==> config.mk <==
export PLATFORM = asap7
export DESIGN_NAME = alu_rs_flat
export DESIGN_NICKNAME = d
export VERILOG_FILES = /design/src/rtl/alu_rs_pkg.sv /design/src/rtl/alu_rs_if.sv /design/src/rtl/alu_rs_entry.sv /design/src/rtl/alu_rs.sv /design/src/flat_wrapper.sv
export SDC_FILE = /design/constraint.sdc
export NUM_CORES = 1
export LEC_CHECK = 0
export BUFFER_PORTS_ARGS = -buffer_cell BUFx2_ASAP7_75t_R
export CORE_AREA = 1 1 23.9 24.1
export CORNER = TC
export CTS_BUF_LIST = BUFx8_ASAP7_75t_R
export CTS_CLUSTER_DIAMETER = 30
export CTS_CLUSTER_SIZE = 30
export DETAILED_ROUTE_END_ITERATION = 10
export DIE_AREA = 0 0 24.9 25.1
export PLACE_DENSITY_LB_ADDON = 0.12
export SYNTH_ARGS = -nofsm -noshare
export SYNTH_HDL_FRONTEND = slang
export SYNTH_SLANG_ARGS = --single-unit
==> constraint.sdc <==
# times in ps, capacitances in fF
create_clock -name clk -period 390 [get_ports clk]
set_input_delay 78 -clock clk [delete_from_list [all_inputs] [get_ports clk]]
set_output_delay 78 -clock clk [all_outputs]
set_load 0.5 [all_outputs]
==> src/rtl/alu_rs_pkg.sv <==
`default_nettype none
// +--------------------------------------------------------------------+
// | alu_rs_pkg : shared ALU opcodes, flag positions, RS size defaults  |
// | Revision   : 1.0                                                   |
// +--------------------------------------------------------------------+
package alu_rs_pkg;

   localparam int DEPTH_DEF = 4;
   localparam int TAG_W_DEF = 4;

   localparam logic [3:0] ALU_ADDU = 4'b0000;
   localparam logic [3:0] ALU_SUBU = 4'b0001;
   localparam logic [3:0] ALU_ADD  = 4'b0010;
   localparam logic [3:0] ALU_SUB  = 4'b0011;
   localparam logic [3:0] ALU_AND  = 4'b0100;
   localparam logic [3:0] ALU_OR   = 4'b0101;
   localparam logic [3:0] ALU_XOR  = 4'b0110;
   localparam logic [3:0] ALU_NOR  = 4'b0111;
   localparam logic [3:0] ALU_LUI  = 4'b1000;
   localparam logic [3:0] ALU_SLTU = 4'b1010;
   localparam logic [3:0] ALU_SLT  = 4'b1011;
   localparam logic [3:0] ALU_SRA  = 4'b1100;
   localparam logic [3:0] ALU_SRL  = 4'b1101;
   localparam logic [3:0] ALU_SLL  = 4'b1110;

   // out_flags = {zr, cy, ng, of}
   localparam int FLAG_ZR = 3;
   localparam int FLAG_CY = 2;
   localparam int FLAG_NG = 1;
   localparam int FLAG_OF = 0;

endpackage
`default_nettype wire

==> src/rtl/alu_rs_if.sv <==
`default_nettype none
// +--------------------------------------------------------------------+
// | alu_rs_if : issue, CDB, ALU and broadcast signals of the ALU RS    |
// | Revision  : 1.0                                                    |
// +--------------------------------------------------------------------+
interface alu_rs_if #(
   parameter int TAG_W = alu_rs_pkg::TAG_W_DEF
);
   logic             issue_valid;
   logic             issue_ready;
   logic [3:0]       issue_aluc;
   logic             issue_s1_rdy;
   logic             issue_s2_rdy;
   logic [31:0]      issue_s1_val;
   logic [31:0]      issue_s2_val;
   logic [TAG_W-1:0] issue_s1_tag;
   logic [TAG_W-1:0] issue_s2_tag;
   logic [TAG_W-1:0] issue_dst_tag;
   logic             cdb_valid;
   logic [TAG_W-1:0] cdb_tag;
   logic [31:0]      cdb_data;
   logic [3:0]       alu_aluc;
   logic [31:0]      alu_src1;
   logic [31:0]      alu_src2;
   logic [31:0]      alu_result;
   logic             alu_zr;
   logic             alu_cy;
   logic             alu_ng;
   logic             alu_of;
   logic             out_valid;
   logic             out_ready;
   logic [TAG_W-1:0] out_tag;
   logic [31:0]      out_data;
   logic [3:0]       out_flags;

   // slave: the reservation station side
   modport slave (
      input  issue_valid, issue_aluc, issue_s1_rdy, issue_s2_rdy, issue_s1_val,
             issue_s2_val, issue_s1_tag, issue_s2_tag, issue_dst_tag,
             cdb_valid, cdb_tag, cdb_data,
             alu_result, alu_zr, alu_cy, alu_ng, alu_of, out_ready,
      output issue_ready, alu_aluc, alu_src1, alu_src2,
             out_valid, out_tag, out_data, out_flags
   );

   modport master (
      output issue_valid, issue_aluc, issue_s1_rdy, issue_s2_rdy, issue_s1_val,
             issue_s2_val, issue_s1_tag, issue_s2_tag, issue_dst_tag,
             cdb_valid, cdb_tag, cdb_data,
             alu_result, alu_zr, alu_cy, alu_ng, alu_of, out_ready,
      input  issue_ready, alu_aluc, alu_src1, alu_src2,
             out_valid, out_tag, out_data, out_flags
   );
endinterface
`default_nettype wire

==> src/rtl/alu_rs_entry.sv <==
`default_nettype none
// +--------------------------------------------------------------------+
// | rs_entry : one station slot with issue-time capture and CDB wakeup |
// | Revision : 1.0                                                     |
// +--------------------------------------------------------------------+
module rs_entry
   import alu_rs_pkg::*;
#(
   parameter int TAG_W = TAG_W_DEF
) (
   input  wire logic             clk,
   input  wire logic             rst_n,
   input  wire logic             flush,
   input  wire logic             alloc,
   input  wire logic             clear,
   input  wire logic [3:0]       in_aluc,
   input  wire logic             in_s1_rdy,
   input  wire logic [31:0]      in_s1_val,
   input  wire logic [TAG_W-1:0] in_s1_tag,
   input  wire logic             in_s2_rdy,
   input  wire logic [31:0]      in_s2_val,
   input  wire logic [TAG_W-1:0] in_s2_tag,
   input  wire logic [TAG_W-1:0] in_dst_tag,
   input  wire logic             cdb_valid,
   input  wire logic [TAG_W-1:0] cdb_tag,
   input  wire logic [31:0]      cdb_data,
   output logic                  busy,
   output logic                  ready,
   output logic [3:0]            aluc,
   output logic [31:0]           src1,
   output logic [31:0]           src2,
   output logic [TAG_W-1:0]      dst_tag
);
   logic             r_busy;
   logic [3:0]       r_aluc;
   logic             r_s1_rdy, r_s2_rdy;
   logic [31:0]      r_s1_val, r_s2_val;
   logic [TAG_W-1:0] r_s1_tag, r_s2_tag, r_dst;
   logic             w_new1_hit, w_new2_hit, w_wake1, w_wake2;

   // A producer broadcasting on the issue edge must be caught here or the op never wakes
   assign w_new1_hit = cdb_valid && (cdb_tag == in_s1_tag);
   assign w_new2_hit = cdb_valid && (cdb_tag == in_s2_tag);
   assign w_wake1    = cdb_valid && r_busy && !r_s1_rdy && (cdb_tag == r_s1_tag);
   assign w_wake2    = cdb_valid && r_busy && !r_s2_rdy && (cdb_tag == r_s2_tag);

   always_ff @(posedge clk or negedge rst_n) begin
      if (!rst_n) begin
         r_busy   <= 1'b0;
         r_aluc   <= '0;
         r_s1_rdy <= 1'b0;
         r_s2_rdy <= 1'b0;
         r_s1_val <= '0;
         r_s2_val <= '0;
         r_s1_tag <= '0;
         r_s2_tag <= '0;
         r_dst    <= '0;
      end else if (flush) begin
         r_busy <= 1'b0;
      end else if (alloc) begin
         r_busy   <= 1'b1;
         r_aluc   <= in_aluc;
         r_dst    <= in_dst_tag;
         r_s1_tag <= in_s1_tag;
         r_s2_tag <= in_s2_tag;
         r_s1_rdy <= in_s1_rdy || w_new1_hit;
         r_s2_rdy <= in_s2_rdy || w_new2_hit;
         r_s1_val <= in_s1_rdy ? in_s1_val : cdb_data;
         r_s2_val <= in_s2_rdy ? in_s2_val : cdb_data;
      end else begin
         if (clear) begin
            r_busy <= 1'b0;
         end
         if (w_wake1) begin
            r_s1_rdy <= 1'b1;
            r_s1_val <= cdb_data;
         end
         if (w_wake2) begin
            r_s2_rdy <= 1'b1;
            r_s2_val <= cdb_data;
         end
      end
   end

   assign busy    = r_busy;
   assign ready   = r_busy && r_s1_rdy && r_s2_rdy;
   assign aluc    = r_aluc;
   assign src1    = r_s1_val;
   assign src2    = r_s2_val;
   assign dst_tag = r_dst;

endmodule
`default_nettype wire

==> src/rtl/alu_rs.sv <==
`default_nettype none
// +--------------------------------------------------------------------+
// | alu_rs   : ALU reservation station with select and result register |
// |            optional flag storage under macro ALU_RS_FLAGS_EN       |
// | Revision : 1.0                                                     |
// +--------------------------------------------------------------------+
module alu_rs
   import alu_rs_pkg::*;
#(
   parameter int DEPTH = DEPTH_DEF,
   parameter int TAG_W = TAG_W_DEF
) (
   input  wire logic clk,
   input  wire logic rst_n,
   input  wire logic flush,
   alu_rs_if.slave   bus
);
   logic [DEPTH-1:0] w_busy, w_ready, w_free, w_alloc, w_cand, w_sel;
   logic [3:0]       w_aluc [DEPTH];
   logic [31:0]      w_src1 [DEPTH];
   logic [31:0]      w_src2 [DEPTH];
   logic [TAG_W-1:0] w_dst  [DEPTH];
   logic [3:0]       w_mux_aluc;
   logic [31:0]      w_mux_src1, w_mux_src2;
   logic [TAG_W-1:0] w_mux_dst;
   logic             w_can_take, w_dispatch;
   logic             r_valid;
   logic [TAG_W-1:0] r_tag;
   logic [31:0]      r_data;

   // Occupancy is taken from registers only, so a slot freed by dispatch waits a cycle
   assign w_free     = ~w_busy;
   assign w_alloc    = bus.issue_valid ? (w_free & (~w_free + DEPTH'(1))) : '0;
   assign w_can_take = !r_valid || bus.out_ready;
   assign w_cand     = w_ready & {DEPTH{w_can_take}};
   assign w_sel      = w_cand & (~w_cand + DEPTH'(1));
   assign w_dispatch = (|w_cand) && !flush;

   generate
      for (genvar i = 0; i < DEPTH; i++) begin : g_entry
         rs_entry #(.TAG_W(TAG_W)) u_entry (
            .clk        (clk),
            .rst_n      (rst_n),
            .flush      (flush),
            .alloc      (w_alloc[i]),
            .clear      (w_sel[i]),
            .in_aluc    (bus.issue_aluc),
            .in_s1_rdy  (bus.issue_s1_rdy),
            .in_s1_val  (bus.issue_s1_val),
            .in_s1_tag  (bus.issue_s1_tag),
            .in_s2_rdy  (bus.issue_s2_rdy),
            .in_s2_val  (bus.issue_s2_val),
            .in_s2_tag  (bus.issue_s2_tag),
            .in_dst_tag (bus.issue_dst_tag),
            .cdb_valid  (bus.cdb_valid),
            .cdb_tag    (bus.cdb_tag),
            .cdb_data   (bus.cdb_data),
            .busy       (w_busy[i]),
            .ready      (w_ready[i]),
            .aluc       (w_aluc[i]),
            .src1       (w_src1[i]),
            .src2       (w_src2[i]),
            .dst_tag    (w_dst[i])
         );
      end
   endgenerate

   always_comb begin
      w_mux_aluc = '0;
      w_mux_src1 = '0;
      w_mux_src2 = '0;
      w_mux_dst  = '0;
      for (int i = 0; i < DEPTH; i++) begin
         if (w_sel[i]) begin
            w_mux_aluc = w_aluc[i];
            w_mux_src1 = w_src1[i];
            w_mux_src2 = w_src2[i];
            w_mux_dst  = w_dst[i];
         end
      end
   end

   assign bus.issue_ready = |w_free;
   assign bus.alu_aluc    = w_mux_aluc;
   assign bus.alu_src1    = w_mux_src1;
   assign bus.alu_src2    = w_mux_src2;

   always_ff @(posedge clk or negedge rst_n) begin
      if (!rst_n) begin
         r_valid <= 1'b0;
         r_tag   <= '0;
         r_data  <= '0;
      end else if (flush) begin
         r_valid <= 1'b0;
      end else if (w_dispatch) begin
         r_valid <= 1'b1;
         r_tag   <= w_mux_dst;
         r_data  <= bus.alu_result;
      end else if (bus.out_ready) begin
         r_valid <= 1'b0;
      end
   end

`ifdef ALU_RS_FLAGS_EN
   logic [3:0] r_flags;

   always_ff @(posedge clk or negedge rst_n) begin
      if (!rst_n) begin
         r_flags <= '0;
      end else if (w_dispatch) begin
         r_flags[FLAG_ZR] <= bus.alu_zr;
         r_flags[FLAG_CY] <= bus.alu_cy;
         r_flags[FLAG_NG] <= bus.alu_ng;
         r_flags[FLAG_OF] <= bus.alu_of;
      end
   end

   assign bus.out_flags = r_flags;
`else
   logic w_unused_flags;
   assign w_unused_flags = ^{bus.alu_zr, bus.alu_cy, bus.alu_ng, bus.alu_of};
   assign bus.out_flags  = 4'b0000;
`endif

   assign bus.out_valid = r_valid;
   assign bus.out_tag   = r_tag;
   assign bus.out_data  = r_data;

endmodule
`default_nettype wire

==> src/flat_wrapper.sv <==
// flat-port wrapper written by rule: the top's interface ports become plain ports
module alu_rs_flat import alu_rs_pkg::*;
#(
   parameter int DEPTH = DEPTH_DEF,
   parameter int TAG_W = TAG_W_DEF
)
  (clk, rst_n, flush, bus_issue_valid, bus_issue_aluc, bus_issue_s1_rdy, bus_issue_s2_rdy, bus_issue_s1_val, bus_issue_s2_val, bus_issue_s1_tag, bus_issue_s2_tag, bus_issue_dst_tag, bus_cdb_valid, bus_cdb_tag, bus_cdb_data, bus_alu_result, bus_alu_zr, bus_alu_cy, bus_alu_ng, bus_alu_of, bus_out_ready, bus_issue_ready, bus_alu_aluc, bus_alu_src1, bus_alu_src2, bus_out_valid, bus_out_tag, bus_out_data, bus_out_flags);
  alu_rs_if #(.TAG_W(TAG_W)) bus_i ();
  input  wire logic clk;
  input  wire logic rst_n;
  input  wire logic flush;
  input wire logic [$bits(bus_i.issue_valid)-1:0] bus_issue_valid;
  input wire logic [$bits(bus_i.issue_aluc)-1:0] bus_issue_aluc;
  input wire logic [$bits(bus_i.issue_s1_rdy)-1:0] bus_issue_s1_rdy;
  input wire logic [$bits(bus_i.issue_s2_rdy)-1:0] bus_issue_s2_rdy;
  input wire logic [$bits(bus_i.issue_s1_val)-1:0] bus_issue_s1_val;
  input wire logic [$bits(bus_i.issue_s2_val)-1:0] bus_issue_s2_val;
  input wire logic [$bits(bus_i.issue_s1_tag)-1:0] bus_issue_s1_tag;
  input wire logic [$bits(bus_i.issue_s2_tag)-1:0] bus_issue_s2_tag;
  input wire logic [$bits(bus_i.issue_dst_tag)-1:0] bus_issue_dst_tag;
  input wire logic [$bits(bus_i.cdb_valid)-1:0] bus_cdb_valid;
  input wire logic [$bits(bus_i.cdb_tag)-1:0] bus_cdb_tag;
  input wire logic [$bits(bus_i.cdb_data)-1:0] bus_cdb_data;
  input wire logic [$bits(bus_i.alu_result)-1:0] bus_alu_result;
  input wire logic [$bits(bus_i.alu_zr)-1:0] bus_alu_zr;
  input wire logic [$bits(bus_i.alu_cy)-1:0] bus_alu_cy;
  input wire logic [$bits(bus_i.alu_ng)-1:0] bus_alu_ng;
  input wire logic [$bits(bus_i.alu_of)-1:0] bus_alu_of;
  input wire logic [$bits(bus_i.out_ready)-1:0] bus_out_ready;
  output wire logic [$bits(bus_i.issue_ready)-1:0] bus_issue_ready;
  output wire logic [$bits(bus_i.alu_aluc)-1:0] bus_alu_aluc;
  output wire logic [$bits(bus_i.alu_src1)-1:0] bus_alu_src1;
  output wire logic [$bits(bus_i.alu_src2)-1:0] bus_alu_src2;
  output wire logic [$bits(bus_i.out_valid)-1:0] bus_out_valid;
  output wire logic [$bits(bus_i.out_tag)-1:0] bus_out_tag;
  output wire logic [$bits(bus_i.out_data)-1:0] bus_out_data;
  output wire logic [$bits(bus_i.out_flags)-1:0] bus_out_flags;
  assign bus_i.issue_valid = bus_issue_valid;
  assign bus_i.issue_aluc = bus_issue_aluc;
  assign bus_i.issue_s1_rdy = bus_issue_s1_rdy;
  assign bus_i.issue_s2_rdy = bus_issue_s2_rdy;
  assign bus_i.issue_s1_val = bus_issue_s1_val;
  assign bus_i.issue_s2_val = bus_issue_s2_val;
  assign bus_i.issue_s1_tag = bus_issue_s1_tag;
  assign bus_i.issue_s2_tag = bus_issue_s2_tag;
  assign bus_i.issue_dst_tag = bus_issue_dst_tag;
  assign bus_i.cdb_valid = bus_cdb_valid;
  assign bus_i.cdb_tag = bus_cdb_tag;
  assign bus_i.cdb_data = bus_cdb_data;
  assign bus_i.alu_result = bus_alu_result;
  assign bus_i.alu_zr = bus_alu_zr;
  assign bus_i.alu_cy = bus_alu_cy;
  assign bus_i.alu_ng = bus_alu_ng;
  assign bus_i.alu_of = bus_alu_of;
  assign bus_i.out_ready = bus_out_ready;
  assign bus_issue_ready = bus_i.issue_ready;
  assign bus_alu_aluc = bus_i.alu_aluc;
  assign bus_alu_src1 = bus_i.alu_src1;
  assign bus_alu_src2 = bus_i.alu_src2;
  assign bus_out_valid = bus_i.out_valid;
  assign bus_out_tag = bus_i.out_tag;
  assign bus_out_data = bus_i.out_data;
  assign bus_out_flags = bus_i.out_flags;
  alu_rs #(.DEPTH(DEPTH), .TAG_W(TAG_W)) u_core (.clk(clk), .rst_n(rst_n), .flush(flush), .bus(bus_i));
endmodule
==> flow_summary.yaml, run 1 <==
cts:
  clockBufferDepth: 3
  cts_tree: "done"
  clk_latency_ps: 89
  clkSinkCount: 369
  ctsRootBufferMaster: "BUFx8"
  cts-buffers-inserted: 16
  htree_levels: 1
  path_clk_slew_ps: 32
global_routing:
  grtUsageTotal_pct: 15.1
  grt_max_degree: 124
  grt_pass1_vias: 21500
  grt_pass1_wl_um: 12100
  grt.overflow.total: 0
logic_synthesis:
  synth_ff_type: "DFFASRHQNx1"
  synth_top_area_share_pct: 44.4
  async_reset_ff_share_pct: 100
  synth_seq_cells: 369
  yosys.area_share.simple_pct: 21.1
  ys_types: 29
  yosysSeqAreaShare_pct: 44.4
  syn_area_um2: 315
  post_synth_fa_ha_maj_area_fraction_pct: 0
  synth_area_per_cell_um2: 0.140
  ys_warn_count: 1
  synth_compound_area_share_pct: 26.8
  synth_comb_area_leader: "compound AO/OA/AOI/OAI gates"
  yosysTopAreaCell: "DFFASRHQNx1"
  synth_area_leaders: "DFFASRHQNx1 (44%), AO21x1 (11%), OA21x2 (11%), AND2x2 (6.4%), NAND2x1 (6.3%)"
  synth-xor-area-share_pct: 2.04
  syn_inst: 2255
setup_path:
  arrival_ps: 376
  r2r_end: "u_core.g_entry[3].u_entry.src2[7]"
  critical_path_required_ps: 312
  end_kind: "output pin"
  reg2reg_from: "u_core.g_entry[1].u_entry.busy"
  crit_type: "reg -> out"
  cp_max_fo: 22
  r2r_cells: 8
  critPathLaunchType: "register"
  regToRegSetupSlack_ps: 9
finish:
  fin_nets: 3021
  final_area_um2: 362
  layout-drive-gt1-share_pct: 37.3
  diodes: 0
  area_growth_pct: 14.9
route:
  drt_iter0_drc: 630
  ant_nets: 0
  routedWlPerCell_um: 2.64
  route.m4.wl_um: 1260
  vias_per_cell: 8.00
  drc: 0
  dr.pass1.iters: 4
  wirelength_m2_um: 2530
  num_vias: 24200
  m3WireLength_um: 3930
  wl_um: 7990
placed_design:
  routabilityCongestion: 0.581
  place_hpwl_um: 5200
  numPortBuffers: 261
  post_dp_cell_area_um2: 351
  place_worst_setup_slack_ps: -10.1
run_status:
  violations: "negative setup slack"
  status: "complete, but fails checks"
die:
  start_util_pct: 60.1
  die_h_um: 25.1
  fp-row-count: 85
  ios: 270
  core_um2: 524
  dieArea_um2: 625
  die_x_um: 24.9
sta:
  setup_ws_ps: -63.6
  setup_viol: 68
  max_slew_margin_pct: 1.67
  skew_ps: 9.10
  fin_crit_ps: 454
  fmaxAchievable_mhz: 2200
  worst_pin_slew_ps: 315
  final_max_slew_viol_count: 0
  rsz0062_at_grt: "true"
  final_hold_viol_count: 0
  fin_crit_sh_pct: 116
run:
  drv_cap: 0
power:
  power.density_mw_per_mm2: 8900
  power_leakage_nw: 292
  peakVddDrop_v: 0.00378
worst_hold_path:
  min-delay-start: "bus_alu_result[30]"
  hp-class: "in -> reg"
  whs_endpoint: "u_core.bus.out_data[30]"
  min_path_cells: 2
## power breakdown
group	switching [mW]	internal, mW
Clock	0.344	0.157
Combinational	0.482	0.683
Sequential	0.174	1.38
## metrics by stage
stage	power (mW)	hold slack [ps]	util, %	cells	setup TNS [ps]
floorplan	2.43	55.2	-	2626	0
global placement	2.69	57.3	66.9	2964	-53.2
detailed placement	2.71	57.3	66.9	2964	-113
CTS	3.21	2.09	68.6	3007	-3594
global route	3.32	0.0470	69.0	3031	-4426
finish	3.22	5.03	69.0	3031	-3801
## what timing repair did
| action | in CTS | in global routing |
|---|---|---|
| setup endpoints to repair | 68 | 68 |
| gates resized for setup | 107 | 8 |
| gates cloned | 10 | 1 |
| setup buffers | 15 | 2 |
| endpoints found under the hold margin | 0 | 32 |
| pin swaps | 34 | 25 |
| hold buffers | 0 | 22 |
## placed cells by master (no fill, tap or decap), types with 2 or more instances in the layout
| cell type | n |
|---|---|
| AO21x1 | 408 |
| DFFASRHQNx1 | 369 |
| TIEHIx1 | 369 |
| OA21x2 | 351 |
| AND2x2 | 231 |
| NAND2x1 | 226 |
| BUFx2 | 219 |
| BUFx3 | 148 |
| AND3x1 | 133 |
| NOR2x1 | 120 |
| OAI22x1 | 68 |
| INVx1 | 48 |
| BUFx6f | 22 |
| XNOR2x2 | 21 |
| XOR2x2 | 19 |
| BUFx8 | 19 |
| BUFx12f | 18 |
| AND4x1 | 12 |
| OR3x1 | 11 |
| AOI22x1 | 9 |
| OA211x2 | 5 |
| OR5x1 | 5 |
| OR4x1 | 4 |
| TIELOx1 | 4 |
| AND5x1 | 3 |
| OA31x2 | 3 |
| AO21x2 | 2 |
| NOR3x1 | 2 |
| OR2x2 | 2 |
| AOI21x1 | 2 |
| BUFx10 | 2 |
## worst max-delay path: stages (launching register included)
cell and delay (ps):
DFFASRHQNx1 73, NOR2x2 25, BUFx3 25, OR3x2 49, BUFx12f 29, OA21x2 31
OAI22x1 20, BUFx3 23
## synthesized netlist by cell type (all sizes together), types with 2 or more instances
master,instances
AO21,410
DFFASRHQN,369
OA21,351
AND2,231
NAND2,226
BUF,196
AND3,133
NOR2,121
OAI22,68
INV,48
XNOR2,21
XOR2,19
AND4,12
OR3,12
AOI22,9
OA211,5
OR5,5
OR4,4
AND5,3
OA31,3
OR2,3
AOI21,2
NOR3,2
## layout make-up
class	count	area [um^2]
Tie cell	373	16.3
Sequential cell	369	140
Tap cell	170	4.96
Clock buffer	17	2.97
Inverter	48	2.10
Multi-Input combinational cell	1640	157
Timing Repair Buffer	413	37.8
Clock inverter	1	0.437
Fill cell	2779	162
## cell families after synthesis
| kind of cell | count (synthesis) |
|---|---|
| AOI/OAI and AO/OA | 848 |
| other | 2 |
| and+or+nand+nor | 752 |
| xor gates and xnor gates | 40 |
| buffers and inverters | 244 |
| DFF | 369 |
## worst max path at each step
stage | startpoint | cells past startpoint | endpoint
after floorplan | bus_out_ready | 7 | bus_alu_src2[21]
after global placement | bus_out_ready | 7 | bus_alu_aluc[1]
after detailed placement | bus_out_ready | 7 | bus_alu_aluc[1]
after CTS | u_core.bus.out_valid | 8 | bus_alu_src1[1]
after global routing | u_core.bus.out_valid | 7 | bus_alu_src1[15]
final | u_core.bus.out_valid | 7 | bus_alu_src1[15]
## state kept, by name (all words and copies together), names as in the netlist
register	count
u_core.g_entry.u_entry.src1	128
u_core.g_entry.u_entry.src2	128
u_core.bus.out_data	32
u_core.g_entry.u_entry.aluc	16
u_core.g_entry.u_entry.dst_tag	16
u_core.g_entry.u_entry.r_s1_tag	16
u_core.g_entry.u_entry.r_s2_tag	16
u_core.bus.out_tag	4
u_core.g_entry.u_entry.busy	4
u_core.g_entry.u_entry.r_s1_rdy	4
u_core.g_entry.u_entry.r_s2_rdy	4
u_core.bus.out_valid	1
## metal layers
metal  global-route usage (%)  up-vias  share of wire (%)
M7                          0        -                  0
M6                          0        0              0.038
M5                       3.05        8                3.3
M4                       3.46      229                 16
M3                       31.1     2237                 49
M2                       36.7    13300                 32
M1                          -     8492                  -
No activity file was read; power rests on OpenSTA's default activity.
==> run 2: changes to the inputs <==
ABC_CLOCK_PERIOD_IN_PS = 390   (was default)
SETUP_SLACK_MARGIN = 50.0   (was default)
==> run 2 against run 1 <==
The flow still finishes with violations (negative setup slack). Fmax decreased by 1.4%. Critical endpoint unchanged. Worst setup slack worse by 6.3 ps. Sequential power is essentially flat. Routed wire length grew 0.14%. Cell count is 0.36% lower. Largest power group unchanged. Non-clock buffer count fell by 11. Highest routed layer is now M7. Register-to-register slack better by 11 ps. Combinational power barely moved. Count of clock-buffer cells in the layout unchanged. Via count is 0.85% lower.
==> flow_summary.yaml, run 2 (synthesis results as in run 1) <==
sta:
  rsz0062_at_grt: "true"
  setup_ws_ps: -70.0
  fin_crit_ps: 460
  fin_crit_sh_pct: 118
  max_slew_margin_pct: 31.4
  timing.hold.ws_ps: 5.80
  final_max_slew_viol_count: 0
  fmaxAchievable_mhz: 2170
  skew_ps: 8.80
  worst_pin_slew_ps: 220
  setup_viol: 68
  tns_ps: -4007
  final_hold_viol_count: 0
route:
  highest_layer: "M7"
  route.m4.wl_um: 1220
  ant_nets: 0
  dr.pass1.iters: 4
  drc: 0
  m3WireLength_um: 3960
  wl_um: 8000
  num_vias: 24000
  drt_iter0_drc: 428
  routedWlPerCell_um: 2.65
  wirelength_m2_um: 2500
  vias_per_cell: 7.96
die:
  die_x_um: 24.9
  dieArea_um2: 625
  start_util_pct: 60.1
  die_h_um: 25.1
  core_um2: 524
  fp-row-count: 85
  ios: 270
cts:
  htree_levels: 1
  cts_tree: "done"
  path_clk_slew_ps: 32
  ctsRootBufferMaster: "BUFx8"
  cts-buffers-inserted: 16
  clk_latency_ps: 89
  clockBufferDepth: 3
  clkSinkCount: 369
run:
  drv_cap: 0
finish:
  diodes: 0
  final_area_um2: 364
  postLayoutCoreUtil_pct: 69.5
  layout-drive-gt1-share_pct: 38.0
  fin_nets: 3010
  final_cell_mix: "AO21x1 (408), DFFASRHQNx1 (369), TIEHIx1 (369)"
  area_growth_pct: 15.7
  stdcell_count: 3020
  final_common_cell: "AO21x1"
placed_design:
  place_inst: 2957
  place_worst_setup_slack_ps: 6.19
  place_hpwl_um: 5270
  routabilityCongestion: 0.583
  post_dp_cell_area_um2: 350
  numPortBuffers: 261
setup_path:
  crit_type: "reg -> out"
  cp_max_fo: 44
  critPathSlowestCell: "DFFASRHQNx1"
  end_kind: "output pin"
  r2r_cells: 10
  critical_path_required_ps: 312
  arrival_ps: 382
  path_depth: 7
  max_stage_delay_ps: 72
  cpMostUsedCell: "OA21x2"
  critPathLaunchType: "register"
  path_cells: "OR3x1 > OR2x2 > BUFx10 > OA21x2 > OA21x2 > OAI22x1 > BUFx3"
  worst-path-buf-inv: 2
  path_delay_family: "simple AND/OR/NAND/NOR gates"
power:
  finalPower_mw: 3.21
  power_leakage_nw: 301
  netSwitchingFraction_pct: 30.9
  combPwrFrac_pct: 36.1
  power.internal_mw: 2.22
  pwr-share-clk_pct: 15.3
  seq_power_share_pct: 48.6
  power.density_mw_per_mm2: 8820
  peakVddDrop_v: 0.00318
  p_switching_mw: 0.992
global_routing:
  grt_max_degree: 103
  grt_pass1_vias: 21700
  grt_pass1_wl_um: 11900
  grtUsageTotal_pct: 14.8
  grt.overflow.total: 0
run_status:
  status: "complete, but fails checks"
  violations: "negative setup slack"
worst_hold_path:
  hp-class: "in -> async"
run 2: changes by cell type in the layout (fill, tap and decap cells not counted), sizes merged:
cell and change:
BUF -11
run 2: timing repair:
item	CTS	global route
pin swaps	30	40
setup buffers	8	20
resized for setup	87	88
endpoints found under the hold margin	0	14
endpoints found under the setup margin	138	206
hold buffers	0	7
gates cloned	0	10
run 2: worst paths after layout:
path / from / end / slack, ps
worst min register to register: u_core.bus.out_tag[3] / u_core.bus.out_tag[3] / 56
worst min-delay path: rst_n / u_core.bus.out_data[7] / 6
max in group asynchronous: rst_n / u_core.g_entry[3].u_entry.src1[30] / 232
worst max register to register: u_core.g_entry[1].u_entry.busy / u_core.g_entry[2].u_entry.src2[17] / 20
worst max-delay path: u_core.g_entry[0].u_entry.busy / bus_alu_src1[15] / -70
min in group clk: bus_alu_result[11] / u_core.bus.out_data[11] / 6
run 2: final cells by class:
class / instances / area [um^2]
clock buffers: 17 / 2.97
multi-input cells: 1640 / 159
inverters: 48 / 2.11
tie cells: 373 / 16.3
fillers: 2761 / 160
well taps: 170 / 4.96
clock inverters: 1 / 0.437
flip-flops and latches: 369 / 140
repair buffers: 402 / 38.8
run 2: power groups by stage:
stage          clock network [mW]  logic, mW  registers, mW
2_1_floorplan                   0      0.865           1.57
3_3_place_gp                    0       1.11           1.58
3_5_place_dp                    0       1.12           1.59
4_1_cts                     0.498       1.15           1.56
5_1_grt                     0.525       1.21           1.57
6_report                    0.492       1.16           1.56
run 2: layer usage:
layer / vias to the layer above / GRT usage (%)
M2: 13200 / 35.3
M6: 2 / 0
M5: 6 / 3.52
M1: 8470 / -
M3: 2078 / 30.3
M4: 253 / 3.39
M7: - / 0.124
==> run 3: changes to the inputs <==
CORE_AREA = 1 1 26.2 26.4   (was 1 1 23.9 24.1)
DIE_AREA = 0 0 27.2 27.4   (was 0 0 24.9 25.1)
PLACE_DENSITY = 0.71   (was default)
PLACE_DENSITY_LB_ADDON = default   (was 0.12)
==> run 3 against run 2 <==
The flow still finishes with violations (negative setup slack). Sequential cell count unchanged. Die area rose by 19%. Count of clock-buffer cells in the layout is the same. Via count fell by 0.67%. Clock power rose by 2%. Sequential power about the same. Register-to-register slack better by 34 ps.
==> flow_summary.yaml, run 3 (synthesis results as in run 1) <==
run:
  drv_cap: 0
setup_path:
  startpoint: "u_core.bus.out_valid"
  worst-path-buf-inv: 3
  path_delay_family: "buffers and inverters"
  r2r_cells: 7
  regToRegSetupSlack_ps: 53
  reg2reg_from: "u_core.g_entry[0].u_entry.busy"
  cp_max_fo: 39
  r2r_end: "u_core.g_entry[1].u_entry.src1[28]"
  critPathLaunchType: "register"
  critical_path_required_ps: 312
  arrival_ps: 380
  critPathSlowestCell: "DFFASRHQNx1"
  end_kind: "output pin"
  path_cells: "NOR2x2 > BUFx3 > OR3x1 > BUFx10 > OA21x2 > OAI22x1 > BUFx2"
  crit_type: "reg -> out"
  max_stage_delay_ps: 74
cts:
  clk_latency_ps: 89
  path_clk_slew_ps: 33
  clkSinkCount: 369
  cts_tree: "done"
  cts-buffers-inserted: 16
  clockBufferDepth: 3
  ctsRootBufferMaster: "BUFx8"
  htree_levels: 1
die:
  core_um2: 632
  die_x_um: 27.2
  fp-row-count: 93
  ios: 270
  dieArea_um2: 745
  start_util_pct: 49.8
  die_h_um: 27.4
placed_design:
  numPortBuffers: 261
  place_hpwl_um: 5430
  post_dp_cell_area_um2: 352
  routabilityCongestion: 0.576
sta:
  fin_crit_ps: 458
  fmaxAchievable_mhz: 2190
  skew_ps: 7.05
  final_max_slew_viol_count: 0
  worst_pin_slew_ps: 176
  final_hold_viol_count: 0
  setup_ws_ps: -67.6
  fin_crit_sh_pct: 117
  setup_viol: 68
  max_slew_margin_pct: 45.0
  tns_ps: -3890
  rsz0062_at_grt: "true"
finish:
  area_growth_pct: 14.8
  final_common_cell: "AO21x1"
  layout-drive-gt1-share_pct: 37.0
  fin_nets: 2997
  diodes: 0
  postLayoutCoreUtil_pct: 57.2
  final_cell_mix: "AO21x1 (408), DFFASRHQNx1 (369), TIEHIx1 (369)"
  final_area_um2: 362
route:
  dr.pass1.iters: 6
  drc: 0
  ant_nets: 0
  num_vias: 23900
  routedWlPerCell_um: 2.71
  vias_per_cell: 7.77
  wl_um: 8320
  drt_iter0_drc: 472
worst_hold_path:
  hp-class: "in -> reg"
  min_path_cells: 2
  min-delay-start: "bus_alu_result[3]"
  whs_endpoint: "u_core.bus.out_data[3]"
global_routing:
  grt_pass1_wl_um: 12500
  grt_pass1_vias: 21500
  grt_max_degree: 74
  grtUsageTotal_pct: 13.1
  grt.overflow.total: 0
power:
  peakVddDrop_v: 0.00337
  power_leakage_nw: 287
  power.density_mw_per_mm2: 8890
  finalPower_mw: 3.21
run_status:
  violations: "negative setup slack"
  status: "complete, but fails checks"
-- run 3: cell type report --
cell class,instances,area (um^2)
Multi-Input combinational cell,1640,158
Tap cell,233,6.79
Clock inverter,1,0.437
Clock buffer,17,2.97
Fill cell,3348,270
Tie cell,373,16.3
Timing Repair Buffer,389,35.2
Sequential cell,369,140
Inverter,48,2.13
-- run 3: repair_timing --
item,4_1_cts,5_1_grt
setup buffers,8,4
setup endpoints to repair,156,132
gates resized for setup,78,22
endpoints found under the hold margin,33,14
gates cloned,3,3
pin swaps,61,24
hold buffers,1,14
-- run 3: power by group --
| group | internal [mW] | switching [mW] |
|---|---|---|
| logic | 0.677 | 0.479 |
| registers | 1.38 | 0.174 |
| clock network | 0.157 | 0.346 |
| total | 2.22 | 0.999 |
-- run 3: routing by layer --
metal	GRT usage [%]	wire length [um]	up-vias	part of all wire (%)
M1	-	-	8444	-
M2	31.7	2850	13300	34
M3	26.4	4060	1905	49
M4	2.74	1070	246	13
M5	3.58	347	2	4.2
M6	0	0	0	0
M7	0	0	-	0
-- run 3: per-stage QoR --
| stage | setup slack [ps] | hold slack (ps) | cells |
|---|---|---|---|
| floorplan | 50.7 | 55.2 | 2626 |
| global placement | 3.04 | 57.3 | 3019 |
| detailed placement | 1.99 | 57.7 | 3019 |
| CTS | -61.6 | 1.61 | 3049 |
| global route | -74.9 | -1.70 | 3070 |
| finish | -67.6 | 6.83 | 3070 |
-- run 3: worst max-delay path by stage --
| stage | endpoint | depth (start not counted) |
|---|---|---|
| 6_report | bus_alu_src1[12] | 7 |
| 5_1_grt | bus_alu_src1[12] | 7 |
| 4_1_cts | bus_alu_src2[31] | 7 |
| 3_5_place_dp | bus_alu_src2[4] | 8 |
| 3_3_place_gp | bus_alu_src1[22] | 8 |
| 2_1_floorplan | bus_alu_src2[11] | 8 |
